[config.mk]
export PLATFORM = ihp-sg13g2
export DESIGN_NAME = lkt_lookup_arbiter
export DESIGN_NICKNAME = d
export VERILOG_FILES = /design/src/rtl/lkt_lookup_arbiter.sv
export SDC_FILE = /design/constraint.sdc
export NUM_CORES = 1
export LEC_CHECK = 0
export ABC_AREA = 1
export BUFFER_PORTS_ARGS = -buffer_cell sg13g2_buf_2
export CAP_MARGIN = 40
export CELL_PAD_IN_SITES_DETAIL_PLACEMENT = 2
export CELL_PAD_IN_SITES_GLOBAL_PLACEMENT = 2
export CORE_MARGIN = 25
export CORE_UTILIZATION = 26
export CTS_CLUSTER_DIAMETER = 200
export DETAILED_ROUTE_END_ITERATION = 10
export GPL_TIMING_DRIVEN = 0
export PLACE_DENSITY = 0.73
export SKIP_LAST_GASP = 1
export SLEW_MARGIN = 20
export SYNTH_ARGS = -nofsm -noshare
export SYNTH_HDL_FRONTEND = slang
export SYNTH_SLANG_ARGS = --single-unit
[constraint.sdc]
create_clock -name clk -period 1.55 [get_ports clk]
set_input_delay 0 -clock clk [delete_from_list [all_inputs] [get_ports clk]]
set_output_delay 0 -clock clk [all_outputs]
set_load 0.005 [all_outputs]
[src/rtl/lkt_lookup_arbiter.sv]
// Round-robin arbiter sharing one lookup-table request port, with tag-based response routing and a
// credit limit on in-flight lookups. Define LKT_ARB_PERF_EN to add per-requester grant counters.
module lkt_lookup_arbiter #(
    parameter int NUM_LOOKUPS     = 4,
    parameter int KEY_WIDTH       = 32,
    parameter int RESULT_WIDTH    = 32,
    parameter int NUM_CHOICES     = 4,
    parameter int MAX_OUTSTANDING = 8,
    localparam int TW = $clog2(NUM_LOOKUPS),
    localparam int CW = $clog2(NUM_CHOICES),
    localparam int OW = $clog2(MAX_OUTSTANDING + 1)
) (
    input  logic                             clk,
    input  logic                             rst_n,
    input  logic [NUM_LOOKUPS-1:0]           req_valid,
    output logic [NUM_LOOKUPS-1:0]           req_ready,
    input  logic [NUM_LOOKUPS*KEY_WIDTH-1:0] req_key,
    output logic                             lkt_req_valid,
    input  logic                             lkt_req_ready,
    output logic [KEY_WIDTH-1:0]             lkt_req_key,
    output logic [TW-1:0]                    lkt_req_tag,
    input  logic                             lkt_rsp_valid,
    input  logic [TW-1:0]                    lkt_rsp_tag,
    input  logic                             lkt_rsp_hit,
    input  logic [CW-1:0]                    lkt_rsp_choice,
    input  logic [RESULT_WIDTH-1:0]          lkt_rsp_result,
    output logic [NUM_LOOKUPS-1:0]           rsp_valid,
    output logic                             rsp_hit,
    output logic [CW-1:0]                    rsp_choice,
    output logic [RESULT_WIDTH-1:0]          rsp_result,
    output logic [OW-1:0]                    outstanding,
    output logic                             err_unexp
`ifdef LKT_ARB_PERF_EN
    ,
    output logic [NUM_LOOKUPS*16-1:0]        grant_cnt
`endif
);

    localparam logic [OW-1:0] MAX_OUT = OW'(MAX_OUTSTANDING);

    logic [TW-1:0] rr_ptr;
    logic [TW-1:0] scan_idx;
    logic [TW-1:0] grant_idx;
    logic          grant_found;
    logic          slot_free;
    logic          can_grant;
    logic          rsp_credit;

    assign slot_free  = !lkt_req_valid || lkt_req_ready;
    // rst_n gates the grant so req_ready reads 0 while reset is held, not just after it.
    assign can_grant  = rst_n && slot_free && (outstanding < MAX_OUT);
    assign rsp_credit = lkt_rsp_valid && (outstanding != '0);

    // NOTE: combinational scan uses blocking '=' with every output defaulted first, so no latch is inferred.
    always_comb begin
        grant_found = 1'b0;
        grant_idx   = '0;
        scan_idx    = '0;
        req_ready   = '0;
        for (int k = 0; k < NUM_LOOKUPS; k++) begin
            scan_idx = TW'((int'(rr_ptr) + k) % NUM_LOOKUPS);
            if (can_grant && !grant_found && req_valid[scan_idx]) begin
                grant_found = 1'b1;
                grant_idx   = scan_idx;
            end
        end
        if (grant_found) begin
            req_ready[grant_idx] = 1'b1;
        end
    end

    // NOTE: state registers use non-blocking '<=' so every flop samples pre-edge values.
    always_ff @(posedge clk or negedge rst_n) begin
        if (!rst_n) begin
            lkt_req_valid <= 1'b0;
            lkt_req_key   <= '0;
            lkt_req_tag   <= '0;
            rr_ptr        <= '0;
        end else if (grant_found) begin
            lkt_req_valid <= 1'b1;
            lkt_req_key   <= req_key[int'(grant_idx)*KEY_WIDTH +: KEY_WIDTH];
            lkt_req_tag   <= grant_idx;
            rr_ptr        <= TW'((int'(grant_idx) + 1) % NUM_LOOKUPS);
        end else if (lkt_req_ready) begin
            lkt_req_valid <= 1'b0;
        end
    end

    // A response with no credit in use is flagged and never wraps the counter below zero.
    always_ff @(posedge clk or negedge rst_n) begin
        if (!rst_n) begin
            outstanding <= '0;
            err_unexp   <= 1'b0;
        end else begin
            if (lkt_rsp_valid && (outstanding == '0)) begin
                err_unexp <= 1'b1;
            end
            if (grant_found && !rsp_credit) begin
                outstanding <= outstanding + 1'b1;
            end else if (!grant_found && rsp_credit) begin
                outstanding <= outstanding - 1'b1;
            end
        end
    end

    always_ff @(posedge clk or negedge rst_n) begin
        if (!rst_n) begin
            rsp_valid  <= '0;
            rsp_hit    <= 1'b0;
            rsp_choice <= '0;
            rsp_result <= '0;
        end else begin
            rsp_valid <= '0;
            if (lkt_rsp_valid) begin
                if (int'(lkt_rsp_tag) < NUM_LOOKUPS) begin
                    rsp_valid[lkt_rsp_tag] <= 1'b1;
                end
                rsp_hit    <= lkt_rsp_hit;
                rsp_choice <= lkt_rsp_choice;
                rsp_result <= lkt_rsp_result;
            end
        end
    end

`ifdef LKT_ARB_PERF_EN
    always_ff @(posedge clk or negedge rst_n) begin
        if (!rst_n) begin
            grant_cnt <= '0;
        end else begin
            for (int i = 0; i < NUM_LOOKUPS; i++) begin
                if (grant_found && (grant_idx == TW'(i)) && (grant_cnt[i*16 +: 16] != 16'hFFFF)) begin
                    grant_cnt[i*16 +: 16] <= grant_cnt[i*16 +: 16] + 16'd1;
                end
            end
        end
    end
`endif

endmodule
==> impl_results.md, run 1 <==
- Die height: ~230 um
- GRT Total Usage: 9.49%
- Max-fanout violation count: 1
- Well Taps: 0
- Final-report hold violation count: 1
- Hold Path Class: in -> reg
- Synth warn: 1
- Placed Instances: 836
- Syn_nets: 706
- Seq cells post-synth: 81
- Startpoint types: flop
- RSZ-0062 raised after global routing: yes
- Reg area: 3970 um^2
- Initial antenna violation count: 0
- Clock power frac: 14.7%
- Max-cap violations: 0
- CP Data Required Time: around 1.7 ns
- Syn Inst Count: 533
- Die width: 232 um
- Share of layout cells above drive strength 1: 46.3%
- Synth unique cells: 25
- Max-slew headroom: 86.8%
- Metal3 Wirelength: 14.3 mm
- TritonCTS buffer count: 17
- Mean area per synthesized cell: 16.2 um^2
- Die area: 53,900 um^2
- Initial Util: 26.8%
- Vias in the first global route: between 6,000 and 7,000
- Largest net degree at the start of global routing: 17
- Worst path slowest cell: dfrbpq_1
- Peak Freq: 503 MHz
- NumNets Final: 1,157
- DP Wirelength: between 20 and 30 mm
- DRC: 0
- Worst Path Max Fanout: 8
- Clock transition at path regs: ~0.030 ns
- Clock Sinks: between 80 and 90
- Metal4 wire length: 1.70 mm
- Register area share after synthesis: 46.0%
- H-tree depth: 4
- Vias: 5,874
- Fillers: 2,106
- Vias per Instance: 5.89
- Peak supply drop: ~0.022 V
- Synth top area share: 46.0%
- Pleak: between 1000 and 1500 nW
- Syn-to-layout area delta: 71.4%
- Worst path max stage delay: ~0.19 ns
- Worst-path cell chain: buf_8 -> buf_1 -> xor2_1 -> nand2_2 -> nand3_1 -> nand3_1 -> buf_4 -> nor2b_2 -> nor2b_2 -> nor2b_2 -> buf_8 -> buf_1 -> nand2_2 -> buf_8 -> buf_1 -> o21ai_1 -> nor2_2 -> nor2_1
- Ranking of synthesized cells by area: dfrbpq_1, nand3_1, mux2_1
- Comb power frac: 60.2%
- Io pins: approximately 260
- Crit Path Class: reg -> reg
- DR iter-0 viols: 354
- CTS Buffer Depth: 2
- Finished Layout Cells: 997
- Crit path capture type: flop
- Cell area after layout: 14,800 um^2
- Final Critical Period: between 1.5 and 2 ns
- Tcrit/Tclk final: 128%
- Mapped Area: 8630 um^2
- Placer Congestion: 0.558
- WL/cell: 41.1 um
- Row count: between 40 and 50
- DRT antenna net count: 0
- Buffers on Ports: 255
- Switching Share: 34.2%
- Status: finished, violations left
- Worst slack at placement: -0.980 ns
- CTS root buf: buf_8
- Post-Route WL: 41.0 mm
- Metal2 Wirelength: 25.0 mm
- Hold_ws: -0.00731 ns
- Sequential power share: 25.1%
- Setup ws final: -0.436 ns
- Internal: 0.0105 W
- Net Switching: 0.00547 W
- Failing checks: negative hold slack, max-fanout violations, negative setup slack
- Area of the multi-input gates: 4210 um^2
- DRT Pass-1 Iters: 4
- CORE AREA: 32,200 um^2
- Worst-Skew Late Latency: 0.30 ns
- Final setup viols: 44
- Area of placed instances: 11,300 um^2
- Post-synth top area cell: dfrbpq_1
- CP arrival: 2.17 ns
- Worst Max-Slew Pin Slew: 0.332 ns
- Diode count: 0
- CTS tree: done
- Total gr overflow: 0
- Layout Skew: 0.0107 ns
- First-pass GRT wire length: 55.6 mm
- Power per cell area: 1080 nW/um^2
- Final slew viol count: 0
-- critical path, delay by kind of cell (launching register included) --
kind / cells / cell delay [ns]
and+or+nand+nor: 9 / 0.75
DFF: 1 / 0.19
AOI/OAI and AO/OA: 1 / 0.11
xor gates and xnor gates: 1 / 0.18
buffers and inverters: 7 / 0.66
-- cell families after synthesis --
group	after synthesis	synth area share [%]
AO/OA/AOI/OAI	41	5.59
XOR/XNOR	4	0.673
buffers and inverters	58	6.94
flip-flops	81	46.0
multiplexers	35	7.36
AND/OR/NAND/NOR	314	33.5
-- cell type report --
class	instances	share of cell area [%]
timing repair buffer	435	34.2
buffer	35	4.08
clock buffer	17	5.07
clock inverter	15	0.552
sequential	81	26.8
multi-input combinational	394	28.5
inverter	20	0.810
-- cell usage after synthesis, drive strengths merged --
library cell / number
a21o: 2
nand3b: 1
xnor2: 2
nor4: 1
buf: 38
mux2: 35
a21oi: 30
nor2: 44
inv: 20
nor3: 7
xor2: 2
nand2: 37
o21ai: 9
dfrbpq: 81
nand3: 139
nor2b: 58
nand2b: 27
-- flip-flops by register name (all words and copies together), names as in the netlist --
signal	flops
lkt_req_key	32
rsp_result	32
outstanding	4
rsp_valid	4
lkt_req_tag	2
rr_ptr	2
rsp_choice	2
err_unexp	1
lkt_req_valid	1
rsp_hit	1
-- metal layers --
metal | up-vias | GRT usage, % | share of wire [%]
Metal1 | 2778 | - | -
Metal2 | 2926 | 26.9 | 61
Metal3 | 166 | 12.1 | 35
Metal4 | 4 | 0.642 | 4.2
Metal5 | - | 0 | 0.0073
-- cell usage in the layout (no fill, tap or decap), types with 27 or more instances in the layout --
cell type and instances:
dlygate4sd3_1 69, buf_1 65, nand3_1 139, mux2_1 35, buf_16 28, buf_2 276
nand2b_1 27, dfrbpq_1 80, nor2b_2 48, nor2_1 29, inv_1 31, buf_8 36
-- path summary, 6_finish.rpt --
path	cells past startpoint	from	slack, ns	endpoint
max in group asynchronous	4	rst_n	0.89	lkt_req_key[10]
min reg2reg	1	err_unexp	0.28	err_unexp
min	4	req_key[59]	-0.007	lkt_req_key[27]
min in group asynchronous	2	rst_n	0.11	lkt_req_tag[0]
max	18	rr_ptr[0]	-0.44	lkt_req_key[19]
max reg2reg	18	rr_ptr[0]	-0.44	lkt_req_key[19]
-- power by group through the flow --
stage | combinational, W | sequential, W | clock, W
2_1_floorplan | 0.00400 | 0.00399 | 0
3_3_place_gp | 0.00586 | 0.00402 | 0
3_5_place_dp | 0.00646 | 0.00402 | 0
4_1_cts | 0.00861 | 0.00402 | 0.00238
5_1_grt | 0.0104 | 0.00408 | 0.00249
6_report | 0.00964 | 0.00402 | 0.00235
-- per-stage QoR --
| stage | power (W) | utilization (%) | setup TNS (ns) |
|---|---|---|---|
| after floorplan | 0.00800 | - | 0 |
| after CTS | 0.0150 | 44.4 | -6.57 |
| after global placement | 0.00988 | 34.0 | -39.26 |
| final | 0.0160 | 45.9 | -13.84 |
| after global routing | 0.0169 | 45.9 | -20.46 |
| after detailed placement | 0.0105 | 35.0 | -35.17 |
-- timing repair --
| item | 4_1_cts | 5_1_grt |
|---|---|---|
| setup buffers | 37 | 31 |
| pin swaps | 35 | 33 |
| hold buffers | 69 | 0 |
| endpoints found under the setup margin | 45 | 45 |
| endpoints found under the hold margin | 67 | 0 |
| resized for setup | 119 | 35 |
(Power assumes the default switching activity.)
==> inputs of run 2 (changes only) <==
--- a/config.mk
+++ b/config.mk
@@ -15,7 +15,7 @@
 export CTS_CLUSTER_DIAMETER = 200
 export DETAILED_ROUTE_END_ITERATION = 10
 export GPL_TIMING_DRIVEN = 0
-export PLACE_DENSITY = 0.73
+export PLACE_DENSITY_LB_ADDON = 0.08
 export SKIP_LAST_GASP = 1
 export SLEW_MARGIN = 20
 export SYNTH_ARGS = -nofsm -noshare
==> run 2 against run 1 <==
  * The flow finishes with violations (max-fanout violations, negative setup slack)
  * First-iteration DRC count decreased by 21%
  * Fmax increased by 9.5%
  * Power is 0.58% lower
  * Critical path depth decreased by 2
  * Highest routed layer is now Metal4
==> impl_results.md, run 2 (same netlist as run 1, synthesis figures left out) <==
- Status: finished, violations left
- Failing checks: max-fanout violations, negative setup slack
- Startpoint types: flop
- Max-fanout violation count: 1
- DP Wirelength: roughly 29 mm
- R2R Path Start: rr_ptr[0]
- Peak supply drop: between 0.02 and 0.025 V
- NumNets Final: 1,169
- WL/cell: 37.5 um
- Well Taps: 0
- Worst reg-to-reg path cell count: 19
- Vias: ~5,600
- H-tree depth: 4
- Worst Max-Slew Pin Slew: 0.315 ns
- First-pass GRT wire length: 52.6 mm
- Final Critical Period: 1.81 ns
- Peak Freq: 551 MHz
- Critical path origin: rr_ptr[0]
- Max-slew headroom: 87.4%
- Most frequent cells in the layout: buf_2, nand3_1, dlygate4sd3_1
- Biggest regs: lkt_req_key x32, rsp_result x32
- CP Data Required Time: 1.55 ns
- Reg2reg setup slack: -0.25 ns
- DR iter-0 viols: roughly 280
- Final setup viols: 42
- Max-cap violations: 0
- Power per cell area: 1050 nW/um^2
- CP arrival: 1.81 ns
- Final core occ: between 40% and 50%
- Diode count: 0
- CORE AREA: 32,200 um^2
- Vias per Instance: 5.53
- TritonCTS buffer count: 17
- Die width: 232 um
- Clock Sinks: 81
- Row count: 47
- Finished Layout Cells: 1,009
- Crit Path Class: reg -> out
- CTS root buf: buf_8
- Vias in the first global route: 6,074
- Worst-Skew Late Latency: around 0.31 ns
- DRC: 0
- Tcrit/Tclk final: 117%
- Worst Hold Depth: 5
- FF-to-FF End: lkt_req_key[24]
- Post-Route WL: roughly 38 mm
- DRT antenna net count: 0
- Fillers: 2,060
- Final-report hold violation count: 0
- Share of layout cells above drive strength 1: a little under half
- Hold wc startpoint: req_key[0]
- Worst Path Max Fanout: 8
- Total gr overflow: 0
- Final slew viol count: 0
- Crit path capture type: output pin
- CTS Buffer Depth: 2
- Die area: 53,900 um^2
- Largest net degree at the start of global routing: 17
- GRT Total Usage: under 10%
- Initial Util: 26.8%
- Clock transition at path regs: around 0.030 ns
- Layout Skew: 0.0162 ns
- Io pins: ~260
- Initial antenna violation count: 0
- Commonest non-fill, non-tap cell in the layout: buf_2
- CTS tree: done
- Syn-to-layout area delta: 76.2%
- Die height: ~230 um
- Hold Path Class: in -> reg
- Placer Congestion: 0.570
- Setup ws final: -0.264 ns
- DRT Pass-1 Iters: 4
- Placed Instances: roughly 840
- RSZ-0062 raised after global routing: yes
- Pleak: 1200 nW
- Hold endpoint: lkt_req_key[0]
- Buffers on Ports: 255
[run 2: cell count changes in the layout (fill, tap and decap cells not counted), moves of 3 or more]
cell and change:
nor2_1 +3, nand2_2 -3, nor2_2 -3, nand2_1 +3, buf_8 -7, buf_16 +5
buf_2 -4, buf_4 +6, dlygate4sd3_1 +25, buf_1 -13
[run 2: where the power goes]
| group | switching [W] | internal (W) |
|---|---|---|
| Clock | 0.000767 | 0.00157 |
| Sequential | 0.000225 | 0.00378 |
| Combinational | 0.00423 | 0.00534 |
| Total | 0.00522 | 0.0107 |
[run 2: worst max-delay path, stage by stage (launching register included)]
cell	delay [ns]
dfrbpq_1	0.19
buf_8	0.10
nand2_1	0.10
nand3_1	0.09
buf_1	0.11
nand2_1	0.09
nor2b_2	0.11
buf_1	0.10
nor3_1	0.04
nor2b_1	0.07
nand2_1	0.08
nor2_2	0.07
buf_8	0.10
buf_16	0.07
buf_16	0.07
nor2_2	0.03
buf_2	0.08
[run 2: worst max-delay path by stage]
stage | to | slack, ns | cells past startpoint
after floorplan | lkt_req_key[15] | 0.11 | 13
after global placement | lkt_req_key[29] | -1.13 | 14
after detailed placement | lkt_req_key[12] | -1.25 | 19
after CTS | req_ready[0] | -0.23 | 17
after global routing | req_ready[2] | -0.39 | 13
final | req_ready[2] | -0.26 | 16
[run 2: final cells by class]
type,count,area (um^2),area share [%]
clock inverters,15,81.6,0.537
clock buffers,17,749,4.93
repair buffers,446,5420,35.6
multi-input cells,394,4180,27.5
inverters,20,134,0.883
flip-flops and latches,81,3970,26.1
plain buffers,36,670,4.40
[run 2: metrics by stage]
step / hold WS [ns] / power, W / setup TNS [ns] / worst slack [ns] / cell area [um^2]
finish: 0.00665 / 0.0159 / -7.40 / -0.264 / 15200
global route: 0.00219 / 0.0169 / -12.52 / -0.388 / 15200
CTS: 0.0000153 / 0.0140 / -6.51 / -0.233 / 14100
detailed placement: 0.143 / 0.0106 / -46.98 / -1.25 / 11300
global placement: 0.139 / 0.0100 / -47.00 / -1.13 / 10900
floorplan: 0.0579 / 0.00800 / 0 / 0.109 / 8630
[run 2: timing repair]
action | in CTS | in global routing
endpoints found under the hold margin | 72 | 2
hold buffers | 90 | 4
setup buffers | 20 | 32
setup endpoints to repair | 45 | 45
pin swaps | 18 | 42
resized for setup | 72 | 96
[run 2: layer usage]
layer | wire [um] | part of all wire [%] | global-route usage [%] | up-vias
Metal5 | 0 | 0 | 0 | -
Metal4 | 537 | 1.4 | 0 | 0
Metal3 | 15600 | 41 | 13.4 | 62
Metal2 | 21700 | 57 | 23.5 | 2698
Metal1 | - | - | - | 2815
==> inputs of run 3 (changes only) <==
--- a/config.mk
+++ b/config.mk
@@ -16,6 +16,7 @@
 export DETAILED_ROUTE_END_ITERATION = 10
 export GPL_TIMING_DRIVEN = 0
 export PLACE_DENSITY_LB_ADDON = 0.08
+export RECOVER_POWER = 100
 export SKIP_LAST_GASP = 1
 export SLEW_MARGIN = 20
 export SYNTH_ARGS = -nofsm -noshare
==> run 3 against run 2 <==
  * The flow still finishes with violations (max-fanout violations, negative setup slack)
  * Clock skew barely moved
  * Clock-buffer cell count did not move
  * Fmax rose by 1.3%
  * Sequential cell count did not move
  * Setup slack improved by 0.023 ns
  * Design area fell by 0.97%
  * Worst hold slack got worse by 0.00089 ns
  * Via count barely moved
  * Cell count did not move
  * Die area did not move
  * Sequential share of layout area rose by 0.25 points
  * Critical path type unchanged
==> impl_results.md, run 3 (same netlist as run 1, synthesis figures left out) <==
- Die width: 232 um
- Initial antenna violation count: 0
- CTS root buf: buf_8
- Placed Instances: between 800 and 900
- Biggest regs: lkt_req_key x32, rsp_result x32
- Die area: 53,900 um^2
- DRC: 0
- Reg2reg setup slack: -0.22 ns
- Crit path capture type: output pin
- Power per cell area: 1050 nW/um^2
- WL/cell: 37.4 um
- CP Data Required Time: 1.55 ns
- CP arrival: 1.79 ns
- DRT Pass-1 Iters: 4
- Critical path origin: rr_ptr[0]
- Worst Max-Slew Pin Slew: ~0.31 ns
- Switching Share: 32.9%
- Worst slack at placement: -1.25 ns
- Peak Freq: 558 MHz
- Internal: 0.0106 W
- Vias in the first global route: 6,074
- Max-slew headroom: 87.5%
- R2R Path Start: rr_ptr[0]
- Share of layout cells above drive strength 1: 37.4%
- Initial Util: 26.8%
- Commonest non-fill, non-tap cell in the layout: buf_2
- Most frequent cells in the layout: buf_2, nand3_1, buf_1
- CTS Buffer Depth: 2
- Hold Path Class: in -> reg
- NumNets Final: about 1,200
- Metal4 wire length: 532 um
- Final setup viols: 42
- Largest net degree at the start of global routing: 17
- Comb power frac: about 60%
- DP Wirelength: 29.1 mm
- Pleak: 1200 nW
- CTS tree: done
- Crit Path Class: reg -> out
- GRT Total Usage: 8.97%
- Worst Hold Depth: 5
- TritonCTS buffer count: 17
- Fillers: 2,100
- DRT antenna net count: 0
- Io pins: roughly 260
- Worst-Skew Late Latency: a little over 0.3 ns
- Vias: 5,574
- DR iter-0 viols: ~300
- Metal2 Wirelength: 21.6 mm
- Net Switching: between 0.005 and 0.006 W
- Max-cap violations: 0
- Vias per Instance: 5.52
- Row count: between 40 and 50
- Failing checks: max-fanout violations, negative setup slack
- Syn-to-layout area delta: 74.5%
- Total gr overflow: 0
- Buffers on Ports: 255
- Metal3 Wirelength: 15.6 mm
- Status: finished, violations left
- RSZ-0062 raised after global routing: yes
- Peak supply drop: ~0.024 V
- Clock transition at path regs: 0.03 ns
- Final Critical Period: 1.79 ns
- Max layer used: Metal4
- Clock Sinks: 81
- CORE AREA: 32,200 um^2
- Worst Path Max Fanout: 8
- Final slew viol count: 0
- Finished Layout Cells: ~1,000
- Setup ws final: -0.241 ns
- Layout Skew: about 0.016 ns
- Tcrit/Tclk final: 116%
- Diode count: 0
- Final core occ: 46.7%
- Power, Total: 0.0158 W
- Clock power frac: 14.8%
- Worst reg-to-reg path cell count: 19
- Hold wc startpoint: req_key[0]
- Die height: 232 um
- First-pass GRT wire length: 52.6 mm
- H-tree depth: 4
- Startpoint types: flop
- Final-report hold violation count: 0
- Well Taps: 0
- Max-fanout violation count: 1
- Sequential power share: 25.4%
- Post-Route WL: 37.7 mm
- Placer Congestion: 0.570
==> run 3: changes by cell type in the layout (fill, tap and decap cells not counted) <==
cell   delta
buf_1    +81
buf_2    -81
==> run 3: what timing repair did <==
item                       4_1_cts  5_1_grt
setup buffers                   20       32
pin swaps                       18       42
hold endpoints to repair        72        2
setup endpoints to repair       45       45
hold buffers                    90        4
resized for setup               72       96
==> run 3: per-stage QoR <==
| stage | hold slack, ns | setup TNS [ns] | instance area, um^2 |
|---|---|---|---|
| after floorplan | 0.0579 | 0 | 8630 |
| after global placement | 0.139 | -47.00 | 10900 |
| after detailed placement | 0.143 | -46.98 | 11300 |
| after CTS | 0.0000153 | -6.51 | 14100 |
| after global routing | 0.00219 | -12.52 | 15100 |
| final | 0.00576 | -6.59 | 15100 |
==> run 3: area by class of cell <==
class	instances	area (um^2)	share of cell area, %
Clock inverter	15	81.6	0.542
Inverter	20	134	0.892
Multi-Input combinational cell	394	4180	27.8
Buffer	36	670	4.45
Sequential cell	81	3970	26.4
Timing Repair Buffer	446	5270	35.0
Clock buffer	17	749	4.98
==> run 3: metal layers <==
| metal | up-vias | GRT usage [%] |
|---|---|---|
| Metal1 | 2815 | - |
| Metal2 | 2688 | 23.5 |
| Metal3 | 71 | 13.4 |
| Metal4 | 0 | 0 |
| Metal5 | - | 0 |
==> run 3: worst paths after layout <==
check | endpoint
setup / recovery | req_ready[2]
min in group asynchronous | outstanding[0]
setup reg to reg | lkt_req_key[24]
max in group asynchronous | rsp_result[2]
hold reg to reg | lkt_req_tag[0]
hold / removal | lkt_req_key[0]
==> run 3: power groups by stage <==
stage | combinational [W] | clock (W) | sequential (W)
2_1_floorplan | 0.00400 | 0 | 0.00399
3_3_place_gp | 0.00600 | 0 | 0.00401
3_5_place_dp | 0.00654 | 0 | 0.00402
4_1_cts | 0.00760 | 0.00238 | 0.00401
5_1_grt | 0.0102 | 0.00248 | 0.00406
6_report | 0.00943 | 0.00234 | 0.00400
==> run 3: critical path: stages, from the launching register on <==
cell and delay [ns]:
dfrbpq_1 0.19, buf_8 0.10, xnor2_1 0.15, nand2_1 0.11, nand3_1 0.11, nand3_1 0.17
buf_1 0.11, nor3_2 0.10, nor2_2 0.07, buf_8 0.09, buf_16 0.08, buf_16 0.07
nor2_2 0.05, buf_2 0.09
